File: src/rtl/vga_pkg.sv
// Shared VGA definitions: fetch FSM states, pixel modes, bytes-per-pixel lookup
// and the register bitfield widths.
package vga_pkg;

  localparam int unsigned TIMING_W  = 16;
  localparam int unsigned VISIBLE_W = 16;
  localparam int unsigned BRULEN_W  = 8;

  typedef enum logic [1:0] {
    IDLE = 2'b00,
    AR   = 2'b01,
    R    = 2'b10
  } fetch_state_t;

  typedef enum logic [1:0] {
    RGB332 = 2'd0,
    RGB444 = 2'd1,
    RGB555 = 2'd2,
    RGB565 = 2'd3
  } pix_mode_t;

  function automatic logic [1:0] bpp(input pix_mode_t mode);
    return (mode == RGB332) ? 2'd1 : 2'd2;
  endfunction

endpackage

File: src/rtl/vga_fb_fetch_ctrl.sv
// Framebuffer read scheduler: one AXI read burst at a time, double-buffered base.
// Optional VGA_FETCH_UNDERRUN_EN adds the underrun pulse and a debug counter.
module vga_fb_fetch_ctrl
  import vga_pkg::*;
#(
  parameter int unsigned ADDR_WIDTH = 32,
  parameter int unsigned FIFO_AW    = 8
) (
  input  logic                  clk_i,
  input  logic                  rst_n_i,
  input  logic                  en_i,
  input  logic [1:0]            mode_i,
  input  logic [BRULEN_W-1:0]   brulen_i,
  input  logic [VISIBLE_W-1:0]  hvlen_i,
  input  logic [VISIBLE_W-1:0]  vvlen_i,
  input  logic [31:0]           fbba1_i,
  input  logic [31:0]           fbba2_i,
  input  logic                  vbse_i,
  input  logic                  frame_start_i,
  input  logic [FIFO_AW:0]      fifo_free_i,
  output logic                  ar_valid_o,
  input  logic                  ar_ready_i,
  output logic [ADDR_WIDTH-1:0] ar_addr_o,
  output logic [7:0]            ar_len_o,
  input  logic                  r_valid_i,
  input  logic                  r_last_i,
  output logic                  cfb_o,
  output logic                  vbsif_set_o,
  output logic                  busy_o,
  output logic                  underrun_o
);

  localparam int unsigned CNT_W = 32;

  fetch_state_t          state;
  logic [CNT_W-1:0]      word_cnt;
  logic [CNT_W-1:0]      frame_words;
  logic [ADDR_WIDTH-1:0] base;
  logic                  pending;

  logic [CNT_W-1:0]      req_len;
  logic [CNT_W-1:0]      cap_len;
  logic [CNT_W-1:0]      remaining;
  logic [CNT_W-1:0]      blen;
  logic [CNT_W-1:0]      new_words;
  logic                  restart;
  logic                  new_cfb;

  // Burst sizing, frame size and restart decode
  always_comb begin
    req_len   = CNT_W'(brulen_i) + CNT_W'(1);
    cap_len   = CNT_W'(1) << FIFO_AW;
    remaining = frame_words - word_cnt;
    blen      = req_len;
    if (cap_len < blen)   blen = cap_len;
    if (remaining < blen) blen = remaining;
    new_words = (CNT_W'(hvlen_i) * CNT_W'(vvlen_i) * CNT_W'(bpp(pix_mode_t'(mode_i)))
                 + CNT_W'(3)) >> 2;
    restart   = (state == IDLE) && en_i && (frame_start_i || pending);
    new_cfb   = cfb_o ^ vbse_i;
  end

  always_ff @(posedge clk_i) begin
    if (!rst_n_i) begin
      state       <= IDLE;
      word_cnt    <= '0;
      frame_words <= '0;
      base        <= '0;
      pending     <= 1'b0;
      ar_valid_o  <= 1'b0;
      ar_addr_o   <= '0;
      ar_len_o    <= '0;
      cfb_o       <= 1'b0;
      vbsif_set_o <= 1'b0;
      busy_o      <= 1'b0;
    end else begin
      vbsif_set_o <= 1'b0;
      // A frame start during an open transaction is deferred until it drains
      if (frame_start_i && busy_o && state != IDLE) pending <= 1'b1;
      case (state)
        IDLE: begin
          if (restart) begin
            pending     <= 1'b0;
            if (vbse_i) begin
              cfb_o       <= new_cfb;
              vbsif_set_o <= 1'b1;
            end
            base        <= ADDR_WIDTH'(new_cfb ? fbba2_i : fbba1_i);
            frame_words <= new_words;
            word_cnt    <= '0;
            busy_o      <= (new_words != '0);
          end else begin
            if (!en_i) pending <= 1'b0;
            if (busy_o && en_i && word_cnt < frame_words && CNT_W'(fifo_free_i) >= blen) begin
              state      <= AR;
              ar_valid_o <= 1'b1;
              ar_addr_o  <= base + ADDR_WIDTH'(word_cnt << 2);
              ar_len_o   <= 8'(blen - CNT_W'(1));
            end else if (busy_o && (!en_i || word_cnt >= frame_words)) begin
              busy_o <= 1'b0;
            end
          end
        end
        AR: begin
          if (ar_ready_i) begin
            ar_valid_o <= 1'b0;
            state      <= R;
            word_cnt   <= word_cnt + CNT_W'(ar_len_o) + CNT_W'(1);
          end
        end
        R: begin
          if (r_valid_i && r_last_i) state <= IDLE;
        end
        default: state <= IDLE;
      endcase
    end
  end

`ifdef VGA_FETCH_UNDERRUN_EN
  logic        underrun_q;
  logic [15:0] underrun_cnt;

  // Underrun pulse plus saturating debug count
  always_ff @(posedge clk_i) begin
    if (!rst_n_i) begin
      underrun_q   <= 1'b0;
      underrun_cnt <= '0;
    end else begin
      underrun_q <= frame_start_i && busy_o;
      if (frame_start_i && busy_o && underrun_cnt != 16'hFFFF)
        underrun_cnt <= underrun_cnt + 16'd1;
    end
  end

  assign underrun_o = underrun_q;
`else
  assign underrun_o = 1'b0;
`endif

endmodule

File: config.mk
export PLATFORM = ihp-sg13g2
export DESIGN_NAME = vga_fb_fetch_ctrl
export DESIGN_NICKNAME = d
export VERILOG_FILES = /design/src/rtl/vga_pkg.sv /design/src/rtl/vga_fb_fetch_ctrl.sv
export SDC_FILE = /design/constraint.sdc
export NUM_CORES = 1
export LEC_CHECK = 0
export BUFFER_PORTS_ARGS = -buffer_cell sg13g2_buf_4
export CORE_UTILIZATION = 45
export DETAILED_ROUTE_END_ITERATION = 8
export MAX_ROUTING_LAYER = Metal4
export SYNTH_ARGS = -nofsm -noshare
export SYNTH_HDL_FRONTEND = slang
export SYNTH_SLANG_ARGS = --single-unit
File: constraint.sdc
create_clock -name clk_i -period 8.95 [get_ports clk_i]
set_input_delay 1.79 -clock clk_i [delete_from_list [all_inputs] [get_ports clk_i]]
set_output_delay 1.79 -clock clk_i [all_outputs]
set_load 0.005 [all_outputs]
==> results of run 1 <==
-- where the power goes --
group / internal, W / switching [W]
combinational: 0.00170 / 0.00242
clock: 0.000796 / 0.000287
sequential: 0.000923 / 0.0000365
-- synthesized netlist by cell type --
| cell type | count |
|---|---|
| nand2_1 | 608 |
| xnor2_1 | 411 |
| nor2_1 | 372 |
| a21oi_1 | 333 |
| buf_1 | 304 |
| o21ai_1 | 300 |
| xor2_1 | 185 |
| dfrbpq_1 | 141 |
| nand2b_1 | 114 |
| inv_1 | 110 |
| and2_1 | 95 |
| nand3_1 | 92 |
| or2_1 | 89 |
| nor2b_1 | 79 |
| buf_2 | 75 |
| a21o_1 | 74 |
| a22oi_1 | 73 |
| nor3_1 | 66 |
| nand4_1 | 57 |
| a221oi_1 | 48 |
| buf_4 | 43 |
| mux2_1 | 42 |
| and3_1 | 29 |
| nor4_1 | 23 |
| nand3b_1 | 18 |
| or3_1 | 18 |
| buf_8 | 10 |
| and4_1 | 8 |
| a21oi_2 | 4 |
| nand2_2 | 4 |
| nor3_2 | 3 |
| or4_1 | 3 |
| nor2_2 | 2 |
| and3_2 | 1 |
| buf_16 | 1 |
| mux4_1 | 1 |
| nand2b_2 | 1 |
| tiehi | 1 |
| tielo | 1 |
-- flip-flops by register name, indices dropped and copies added, names as in the netlist --
signal       cells
busy_o           1
state            2
word_cnt        32
ar_addr_o       32
ar_valid_o       1
pending          1
vbsif_set_o      1
cfb_o            1
base            32
frame_words     30
ar_len_o         8
-- stage by stage --
step / util / hold WS (ns) / cells
global placement: 0.4660 / 0.2862 / 3911
floorplan: - / 0.2725 / 3979
detailed placement: 0.4660 / 0.2893 / 3911
CTS: 0.4903 / 0.2953 / 3973
global route: 0.4903 / 0.3085 / 3973
finish: 0.4903 / 0.2939 / 3973
-- metal layers --
layer / GRT usage / routed length [um]
Metal5: - / 0
Metal4: 0.0004276 / 2248
Metal3: 0.1556 / 39420
Metal2: 0.2204 / 44330
-- worst paths after layout --
check / start / end / depth (start not counted)
max: hvlen_i[4] / frame_words[29] / 31
min: ar_addr_o[3] / ar_addr_o[3] / 2
max reg2reg: frame_words[0] / ar_addr_o[17] / 33
min reg2reg: ar_addr_o[3] / ar_addr_o[3] / 2
-- critical path: cells and delay by family --
family / cells / cell delay [ns]
simple gates: 10 / 1.56
xor+xnor: 9 / 1.44
compound gates: 8 / 1.20
buf+inv: 3 / 0.48
mux: 1 / 0.12
-- cell type report --
| type | count | area, sq um |
|---|---|---|
| clock inverters | 13 | 70.76 |
| multi-input cells | 3153 | 31650 |
| repair buffers | 365 | 3854 |
| fillers | 5971 | 48170 |
| inverters | 110 | 598.8 |
| flip-flops and latches | 141 | 6907 |
| clock buffers | 49 | 2223 |
| tie cells | 142 | 1031 |
-- logic make-up (layout without fill, tap and decap cells) --
| group | after synthesis | after routing | share of synthesized area |
|---|---|---|---|
| compound gates | 832 | 832 | 0.1916 |
| xor+xnor | 596 | 596 | 0.2014 |
| buf+inv | 543 | 537 | 0.1022 |
| flops | 141 | 141 | 0.1608 |
| mux | 43 | 43 | 0.01863 |
| other cells | 2 | 142 | 0.0003379 |
| simple gates | 1682 | 1682 | 0.3251 |
==> results.md, run 1 <==
- Starting DRT DRC Count: 1086
- Post CTS Setup Buffer Count: 0
- CTS clk-pin slew, worst paths: roughly 0.020 ns
- Share of layout cells above drive strength 1: 0.05789
- Worst VDD drop: 9318 uV
- Grt total ovfl: 0
- Final ANT Viol Nets: 0
- Final setup fails: 0
- Library cells used by synthesis: 39
- R2R Setup Slk: 3.38 ns
- Finished layout cell area: 46330 sq um
- Worst Setup End Kind: flip-flop
- Router iterations before antenna repair: 5
- CTS tree: done
- Worst Path Arrival: 6.60 ns
- Initial antenna violation count: 0
- H-Tree Depth: 5
- Max clock buf depth: 3
- Largest net degree at the start of global routing: 17
- Remaining DRCs: 0
- Main area contributors after synthesis: dfrbpq_1, xnor2_1, nand2_1, a21oi_1, o21ai_1
- Critical path class: in2reg
- Max-cap violations: 0
- Post-DR vias/cell: around 6
- Via Count: 23580
- Layout area overhead: 7.847%
- Number of synthesis warnings: 1
- Initial Utilization: 0.4546
- Mean Syn Cell Area: 11.19 sq um
- Worst-Margin Slew: 0.5107 ns
- Pre-CTS setup slack: 2.217 ns
- DIE HEIGHT: about 340 um
- HP Class: reg2reg
- Die width: 344.0 um
- Crit-path max cell delay: 0.27 ns
- CTS buffer count: 49
- Boundary pin count: 168
- Setup crit start kind: input pin
- Total track usage: 0.1278
- Max frequency: 155.4 MHz
- Clock Latency Late Sink: between 0.2 and 0.3 ns
- Power per Cell Area: 133.0 nW/um^2
- Synth area leader: dfrbpq_1
- Seq/Total Area, Yosys: 0.1608
- Static leakage: ~3200 nW
- # nets final: 4085
- Die area: between 100000 and 150000 sq um
- Top cell type's share of synthesized area: 0.1608
- Relative slew margins: 0.7963
- CTS Root Cell: buf_16
- Post-cts sizing count: 0
- Clock skew: 0.008159 ns
- Routed len/inst: 21.65 um
- RSZ-0062 raised after global routing: false
- Cell mode on critical path: xnor2_1
- Most common cell after layout, fill and taps aside: nand2_1
- # rows: 81
- Hold buffers post-CTS: 0
- Sinks on Clock Net: 141
- Core area: 94500 sq um
- # port buffers: 166
- Minimum clock period: 6.436 ns
- Most frequent cells in the layout: nand2_1, xnor2_1, nor2_1
- Failing checks: max-fanout violations
- Antenna cells: 0
- Slew Limit Fails: 0
- Hold Violations, Final: 0
- CP max FO: 8
- Overall Power: 0.006162 W
- Max-fanout violation count: 1
- Post-DP Area: 44040 sq um
- Final period util: 0.7192
- Setup WS post-layout: 2.514 ns
- Vias in the first global route: 22960
- Post-DP HPWL: 72.45 mm
- First-pass GRT wire length: 137.1 mm
- Tapcell count: 0
- Seq cells post-synth: 141
- Post-synthesis cell count: 3839
- DRT Wirelength: 86.00 mm
- Status: finished, violations left
- CP required: 9.11 ns
- Gp weighted congestion: 0.5998
- Setup TNS: 0 ns
- Mapped Area: 42960 sq um
- Crit-path slowest cell: o21ai_1
Power figures use the tool's default switching activity.
==> run 2, diff against run 1 <==
ABC_AREA = 1   (was not set)
clock period = 5.5 ns   (was 8.95 ns; I/O delays follow)
==> run 2 against run 1 <==
  * The flow still finishes with violations (max-fanout violations)
  * Synthesized cell count fell by 11%
  * Clock power rose by 61%
  * Core utilization rose by 3.3 points
  * Die area fell by 12%
  * Power rose by 59%
  * Highest routed layer unchanged
  * Clock-buffer cell count did not move
  * Final area fell by 8.3%
  * Via count fell by 15%
  * Largest power group unchanged
==> results.md, run 2 <==
- Max frequency: a little under 200 MHz
- Gp weighted congestion: 0.5812 (was 0.5998)
- HP Class: reg2reg (unchanged)
- Worst Setup End Kind: flip-flop (unchanged)
- Crit-path slowest cell: xor2_1 (was o21ai_1)
- CTS tree: done (unchanged)
- Minimum clock period: 5.112 ns
- Boundary pin count: 168 (unchanged)
- Internal cell power: 0.005717 W (was 0.003415 W)
- Slew Limit Fails: 0 (unchanged)
- WL Metal2: 37.29 mm (was 44.33 mm)
- Combinational share of power: 0.655 (was 0.668)
- CP required: 5.67 ns (was 9.11 ns)
- Routed len/inst: 18.47 um (was 21.65 um)
- Post-DR vias/cell: 5.245 (was 5.935)
- Tapcell count: 0 (unchanged)
- Most frequent cells in the layout: nand2_1, inv_1, nor2_1 (was nand2_1, xnor2_1, nor2_1)
- Worst hold slack: 0.2843 ns (was 0.2939 ns)
- Reg power frac: 0.165 (was 0.156)
- Final ANT Viol Nets: 0 (unchanged)
- Top cell type's share of synthesized area: 0.1860 (was 0.1608)
- Setup WS post-layout: 0.3882 ns (was 2.514 ns)
- Worst Path Arrival: 5.28 ns (was 6.60 ns)
- Mean Syn Cell Area: 10.88 sq um (was 11.19 sq um)
- FF-to-FF path depth: 48 (was 33)
- Clock skew: 0.008458 ns (was 0.008159 ns)
- Largest net degree at the start of global routing: 17 (unchanged)
- Hold buffers post-CTS: 0 (unchanged)
- Core area: 81240 sq um (was 94500 sq um)
- Seq cells post-synth: 141 (unchanged)
- Setup crit start kind: input pin (unchanged)
- Cell mode on critical path: xor2_1 (was xnor2_1)
- Most common cell after layout, fill and taps aside: nand2_1 (unchanged)
- Pre-CTS setup slack: -0.02336 ns (was 2.217 ns)
- Clk pwr share: 0.180 (was 0.176)
- Remaining DRCs: 0 (unchanged)
- CTS buffer count: 49 (unchanged)
- Critical path's top delay family: simple AND/OR/NAND/NOR gates (unchanged)
- First-pass GRT wire length: 113.9 mm (was 137.1 mm)
- Worst VDD drop: 17520 uV (was 9318 uV)
- Max-cap violations: 0 (unchanged)
- Failing checks: max-fanout violations (unchanged)
- Synth area leader: dfrbpq_1 (unchanged)
- Min-delay src: pending (was ar_addr_o[3])
- Library cells used by synthesis: 42 (was 39)
- Total track usage: 0.1215 (was 0.1278)
- Final period util: 0.9294
- Mapped Area: 37130 sq um (was 42960 sq um)
- WL Metal4: 1.267 mm (was 2.248 mm)
- Vias in the first global route: 20137 (was 22960)
- Die area: 103900 sq um (was 118300 sq um)
- Buf/Inv on CP: 6 (was 3)
- Clock Latency Late Sink: 0.29 ns (about the same)
- Initial antenna violation count: 0 (unchanged)
- Most common flop cell mapped by yosys: dfrbpq_1 (unchanged)
- Post-synthesis cell count: 3412 (was 3839)
- R2R Setup Slk: 0.65 ns (was 3.38 ns)
- Relative slew margins: 0.8041 (was 0.7963)
- Hold Violations, Final: 0 (unchanged)
- Worst r2r src: word_cnt[3] (was frame_words[0])
- CP max FO: 8 (unchanged)
- Highest routed metal layer: Metal4 (unchanged)
- Static leakage: 2585 nW (was 3198 nW)
- Critical path class: in2reg (unchanged)
- Power per Cell Area: 230.0 nW/um^2 (was 133.0 nW/um^2)
- CTS Root Cell: buf_16 (unchanged)
- Initial Utilization: 0.4571 (was 0.4546)
- RR Endpoint: ar_addr_o[25] (was ar_addr_o[17])
- Sw frac: 0.4148 (was 0.4453)
- Die width: 322.3 um (was 344.0 um)
- DRT Wirelength: 70.88 mm (was 86.00 mm)
- Router iterations before antenna repair: 5 (unchanged)
- Hold endpoint: pending (was ar_addr_o[3])
- Number of synthesis warnings: 1 (unchanged)
- RSZ-0062 raised after global routing: true (was false)
- Via Count: 20131 (was 23580)
- Status: finished, violations left (unchanged)
- Sinks on Clock Net: 141 (unchanged)
- Count leader, synth: nand2_1 (unchanged)
- Final setup fails: 0 (unchanged)
- Main area contributors after synthesis: dfrbpq_1, nand2_1, xnor2_1, xor2_1, nor2_1 (was dfrbpq_1, xnor2_1, nand2_1, a21oi_1, o21ai_1)
- # rows: 75 (was 81)
- Layout area overhead: 14.42% (was 7.847%)
- Seq/Total Area, Yosys: 0.1860 (was 0.1608)
- Share of layout cells above drive strength 1: 0.1014 (was 0.05789)
- Largest regs: ar_addr_o (32), base (32), word_cnt (32) (unchanged)
- Grt total ovfl: 0 (unchanged)
- Metal3 WL: 32.32 mm (was 39.42 mm)
- Starting DRT DRC Count: 787 (was 1086)
- Max clock buf depth: 3 (unchanged)
- Antenna cells: 0 (unchanged)
- Hold Path Cell Cnt: 2 (unchanged)
- CTS clk-pin slew, worst paths: 0.02 ns (about the same)
- Post-DP HPWL: 60.18 mm (was 72.45 mm)
- Max-fanout violation count: 1 (unchanged)
- Crit-path max cell delay: 0.18 ns (was 0.27 ns)
- Worst-Margin Slew: 0.4912 ns (was 0.5107 ns)
- H-Tree Depth: 5 (unchanged)
- DIE HEIGHT: 322.3 um (was 344.0 um)
- Commonest cells post-synth: nand2_1, inv_1, nor2_1, xnor2_1, a21oi_1 (was nand2_1, xnor2_1, nor2_1, a21oi_1, buf_1)
- # port buffers: 166 (unchanged)
- Sw Pwr: 0.004054 W (was 0.002744 W)
- # nets final: 3950 (was 4085)
==> run 2: through the flow <==
step | utilization | instances | instance area [sq um] | total power (W) | setup TNS [ns]
4_1_cts | 0.5154 | 3775 | 41870 | 0.009449 | 0
2_1_floorplan | - | 3552 | 38150 | 0.006798 | 0
3_3_place_gp | 0.4872 | 3713 | 39580 | 0.007620 | 0
6_report | 0.5230 | 3838 | 42490 | 0.009774 | 0
3_5_place_dp | 0.4872 | 3713 | 39580 | 0.007675 | -0.02336
5_1_grt | 0.5230 | 3838 | 42490 | 0.01066 | -0.1186
==> run 2: final cells by class <==
class | count | area, sq um
Inverter | 387 | 2137
Fill cell | 5142 | 38750
Clock inverter | 13 | 70.76
Clock buffer | 49 | 2223
Timing Repair Buffer | 386 | 4093
Tie cell | 142 | 1031
Sequential cell | 141 | 6907
Multi-Input combinational cell | 2720 | 26030
==> run 2: cells by family after synthesis <==
kind of cell           Yosys count  synth area share
XOR/XNOR                       486            0.1900
buffers and inverters          549            0.1161
multiplexers                     2          0.001026
flip-flops                     141            0.1860
AND/OR/NAND/NOR               1793            0.3929
other                            2         0.0003909
AO/OA/AOI/OAI                  439            0.1136
==> run 2: per-layer routing <==
metal | GRT usage | vias to the layer above
Metal5 | - | -
Metal4 | 0.00008193 | 0
Metal3 | 0.1520 | 207
Metal1 | - | 11370
Metal2 | 0.2048 | 8554
==> run 2: repair_timing <==
item | CTS | global route
setup endpoints to repair | 0 | 40
setup buffers | 0 | 63
resized for setup | 0 | 41
==> run 2: worst register-to-register path, delay by kind of cell (launching register included) <==
kind,cells,stage delay (ns)
simple gates,30,2.36
compound gates,12,1.43
buf+inv,5,0.59
flops,1,0.26
xor+xnor,1,0.09
==> run 2: how the worst max path moves through the flow <==
| stage | from | cells past startpoint | to | slack [ns] |
|---|---|---|---|---|
| floorplan | vvlen_i[6] | 40 | busy_o | 0.48 |
| global placement | hvlen_i[3] | 37 | busy_o | 0.06 |
| detailed placement | hvlen_i[3] | 37 | busy_o | -0.02 |
| CTS | hvlen_i[3] | 37 | busy_o | 0.30 |
| global route | hvlen_i[3] | 39 | busy_o | -0.07 |
| finish | hvlen_i[4] | 39 | busy_o | 0.39 |
==> run 2: power groups by stage <==
stage | clock network [W] | registers (W) | logic [W]
5_1_grt | 0.00183 | 0.00163 | 0.00720
3_3_place_gp | 0 | 0.00162 | 0.00600
2_1_floorplan | 0 | 0.00161 | 0.00519
4_1_cts | 0.00177 | 0.00162 | 0.00606
3_5_place_dp | 0 | 0.00163 | 0.00605
6_report | 0.00176 | 0.00162 | 0.00640
==> run 3, diff against run 2 <==
BUFFER_PORTS_ARGS = not set   (was -buffer_cell sg13g2_buf_4)
DONT_BUFFER_PORTS = 1   (was not set)
==> run 3 against run 2 <==
  * The run still ends with max-fanout violations unresolved
  * Critical path depth grew 4
  * Routed wire length rose by 0.59%
  * Clock-buffer cell count unchanged
  * Core utilization decreased by 4.4 points
  * Maximum frequency is 0.15% higher
  * Sequential share of layout area grew 1.5 points
  * Cell count decreased by 7.9%
  * Via count fell by 3.4%
  * Global-route usage up 0.068 points
  * Final area shrank 8.4%
  * Largest power group unchanged
==> results.md, run 3 (same netlist as run 2, synthesis figures left out) <==
- Die width: 322.3 um (unchanged)
- Max-cap violations: 0 (unchanged)
- Most common cell after layout, fill and taps aside: nand2_1 (unchanged)
- Max-fanout violation count: 1 (unchanged)
- Gp weighted congestion: 0.6134 (was 0.5812)
- Clock skew: 0.007417 ns (was 0.008458 ns)
- Die area: 103900 sq um (unchanged)
- Final setup fails: 0 (unchanged)
- Setup WS post-layout: 0.3959 ns (was 0.3882 ns)
- First-pass GRT wire length: 113.2 mm (was 113.9 mm)
- Antenna cells: 0 (unchanged)
- Post-DR vias/cell: 5.503 (was 5.245)
- Metal3 WL: 33.15 mm (was 32.32 mm)
- CTS clk-pin slew, worst paths: 0.02 ns (about the same)
- Fill cells: 5271 (was 5142)
- Final ANT Viol Nets: 0 (unchanged)
- Sinks on Clock Net: 141 (unchanged)
- HP Class: reg2reg (unchanged)
- CTS buffer count: 49 (unchanged)
- Reg area: 6907 sq um (unchanged)
- Setup crit start: vvlen_i[6] (was hvlen_i[4])
- Critical path class: in2reg (unchanged)
- R2R Setup Slk: 0.64 ns (was 0.65 ns)
- Minimum clock period: 5.104 ns (was 5.112 ns)
- Failing checks: max-fanout violations (unchanged)
- Share of layout cells above drive strength 1: 0.04952 (was 0.1014)
- FF-to-FF path depth: 49 (was 48)
- Starting DRT DRC Count: 685 (was 787)
- H-Tree Depth: 5 (unchanged)
- Worst hold slack: 0.2893 ns (was 0.2843 ns)
- CTS Root Cell: buf_16 (unchanged)
- Status: finished, violations left (unchanged)
- # port buffers: 0 (was 166)
- Most frequent cells in the layout: nand2_1, inv_1, nor2_1 (unchanged)
- Total track usage: 0.1222 (was 0.1215)
- Worst r2r src: word_cnt[3] (unchanged)
- Max clock buf depth: 3 (unchanged)
- Boundary pin count: 168 (unchanged)
- Tapcell count: 0 (unchanged)
- Worst Path Arrival: 5.28 ns (about the same)
- Crit path to: busy_o (unchanged)
- Highest routed metal layer: Metal4 (unchanged)
- RR Endpoint: ar_addr_o[22] (was ar_addr_o[25])
- Clock Latency Late Sink: 0.29 ns (about the same)
- Hold buffers post-CTS: 0 (unchanged)
- Power per Cell Area: 237.9 nW/um^2 (was 230.0 nW/um^2)
- Multi-input logic area: 25910 sq um (was 26030 sq um)
- Static leakage: 2762 nW (was 2585 nW)
- Cell mode on critical path: nand2_2 (was xor2_1)
- Initial Utilization: 0.4571 (unchanged)
- Final period util: 0.9280 (was 0.9294)
- Via Count: 19447 (was 20131)
- Worst-Margin Slew: 0.4078 ns (was 0.4912 ns)
- WL Metal4: 1.533 mm (was 1.267 mm)
- Initial antenna violation count: 0 (unchanged)
- Core area: 81240 sq um (unchanged)
- Remaining DRCs: 0 (unchanged)
- Largest net degree at the start of global routing: 45 (was 17)
- CP required: 5.67 ns (about the same)
- Final core occ: 0.4789 (was 0.5230)
- # rows: 75 (unchanged)
- Largest regs: ar_addr_o (32), base (32), word_cnt (32) (unchanged)
- Hold Violations, Final: 0 (unchanged)
- Crit-path max cell delay: 0.20 ns (was 0.18 ns)
- Vias in the first global route: 19387 (was 20137)
- CTS tree: done (unchanged)
- Layout area overhead: 4.769% (was 14.42%)
- DIE HEIGHT: 322.3 um (unchanged)
- Setup crit start kind: input pin (unchanged)
- Max frequency: 195.9 MHz (was 195.6 MHz)
- Setup TNS: 0 ns (unchanged)
- CP max FO: 16 (was 8)
- Relative slew margins: 0.8374 (was 0.8041)
- Pre-CTS setup slack: 0.09167 ns (was -0.02336 ns)
- WL Metal2: 36.61 mm (was 37.29 mm)
- # nets final: 3646 (was 3950)
- Crit-path slowest cell: xor2_1 (unchanged)
- Routed len/inst: 20.17 um (was 18.47 um)
- DRT Wirelength: 71.30 mm (was 70.88 mm)
- Worst VDD drop: 18200 uV (was 17520 uV)
- Worst Setup End Kind: flip-flop (unchanged)
- Grt total ovfl: 0 (unchanged)
- Post-DP HPWL: 59.82 mm (was 60.18 mm)
- Slew Limit Fails: 0 (unchanged)
- Router iterations before antenna repair: 4 (was 5)
==> run 3: area by class of cell <==
cell class | instances | area share
Multi-Input combinational cell | 2720 | 0.6660
Sequential cell | 141 | 0.1775
Clock buffer | 49 | 0.05713
Inverter | 387 | 0.05494
Tie cell | 142 | 0.02649
Timing Repair Buffer | 82 | 0.01604
Clock inverter | 13 | 0.001819
==> run 3: how the worst min path moves through the flow <==
stage,depth (start not counted),endpoint,slack [ns],start
after floorplan,2,pending,0.26,pending
final,2,base[1],0.29,base[1]
after global routing,2,base[1],0.31,base[1]
after global placement,2,pending,0.28,pending
after detailed placement,2,base[1],0.28,base[1]
after CTS,2,base[1],0.29,base[1]
==> run 3: per-stage QoR <==
step           cell area, sq um  total power [W]  instances
4_1_cts                   38750         0.009292       3518
3_3_place_gp              36460         0.007470       3456
6_report                  38900         0.009254       3534
2_1_floorplan             38150         0.006798       3552
5_1_grt                   38900          0.01011       3534
3_5_place_dp              36460         0.007525       3456
==> run 3: critical path, delay by kind of cell <==
kind / cells / cell delay (ns)
buffers and inverters: 4 / 0.33
and+or+nand+nor: 27 / 2.25
AOI/OAI and AO/OA: 3 / 0.29
xor gates and xnor gates: 9 / 1.28
==> run 3: timing repair <==
item / 4_1_cts / 5_1_grt
resized for setup: 0 / 3
setup buffers: 0 / 16
endpoints found under the setup margin: 0 / 42
==> run 3: power by group <==
group | internal, W | switching, W
clock network | 0.00130 | 0.000456
registers | 0.00156 | 0.0000584
logic | 0.00253 | 0.00334
==> run 3: per-layer routing <==
metal | global-route usage | vias to the layer above
Metal1 | - | 10751
Metal2 | 0.2033 | 8470
Metal3 | 0.1539 | 226
Metal4 | 0.001393 | 0
Metal5 | - | -
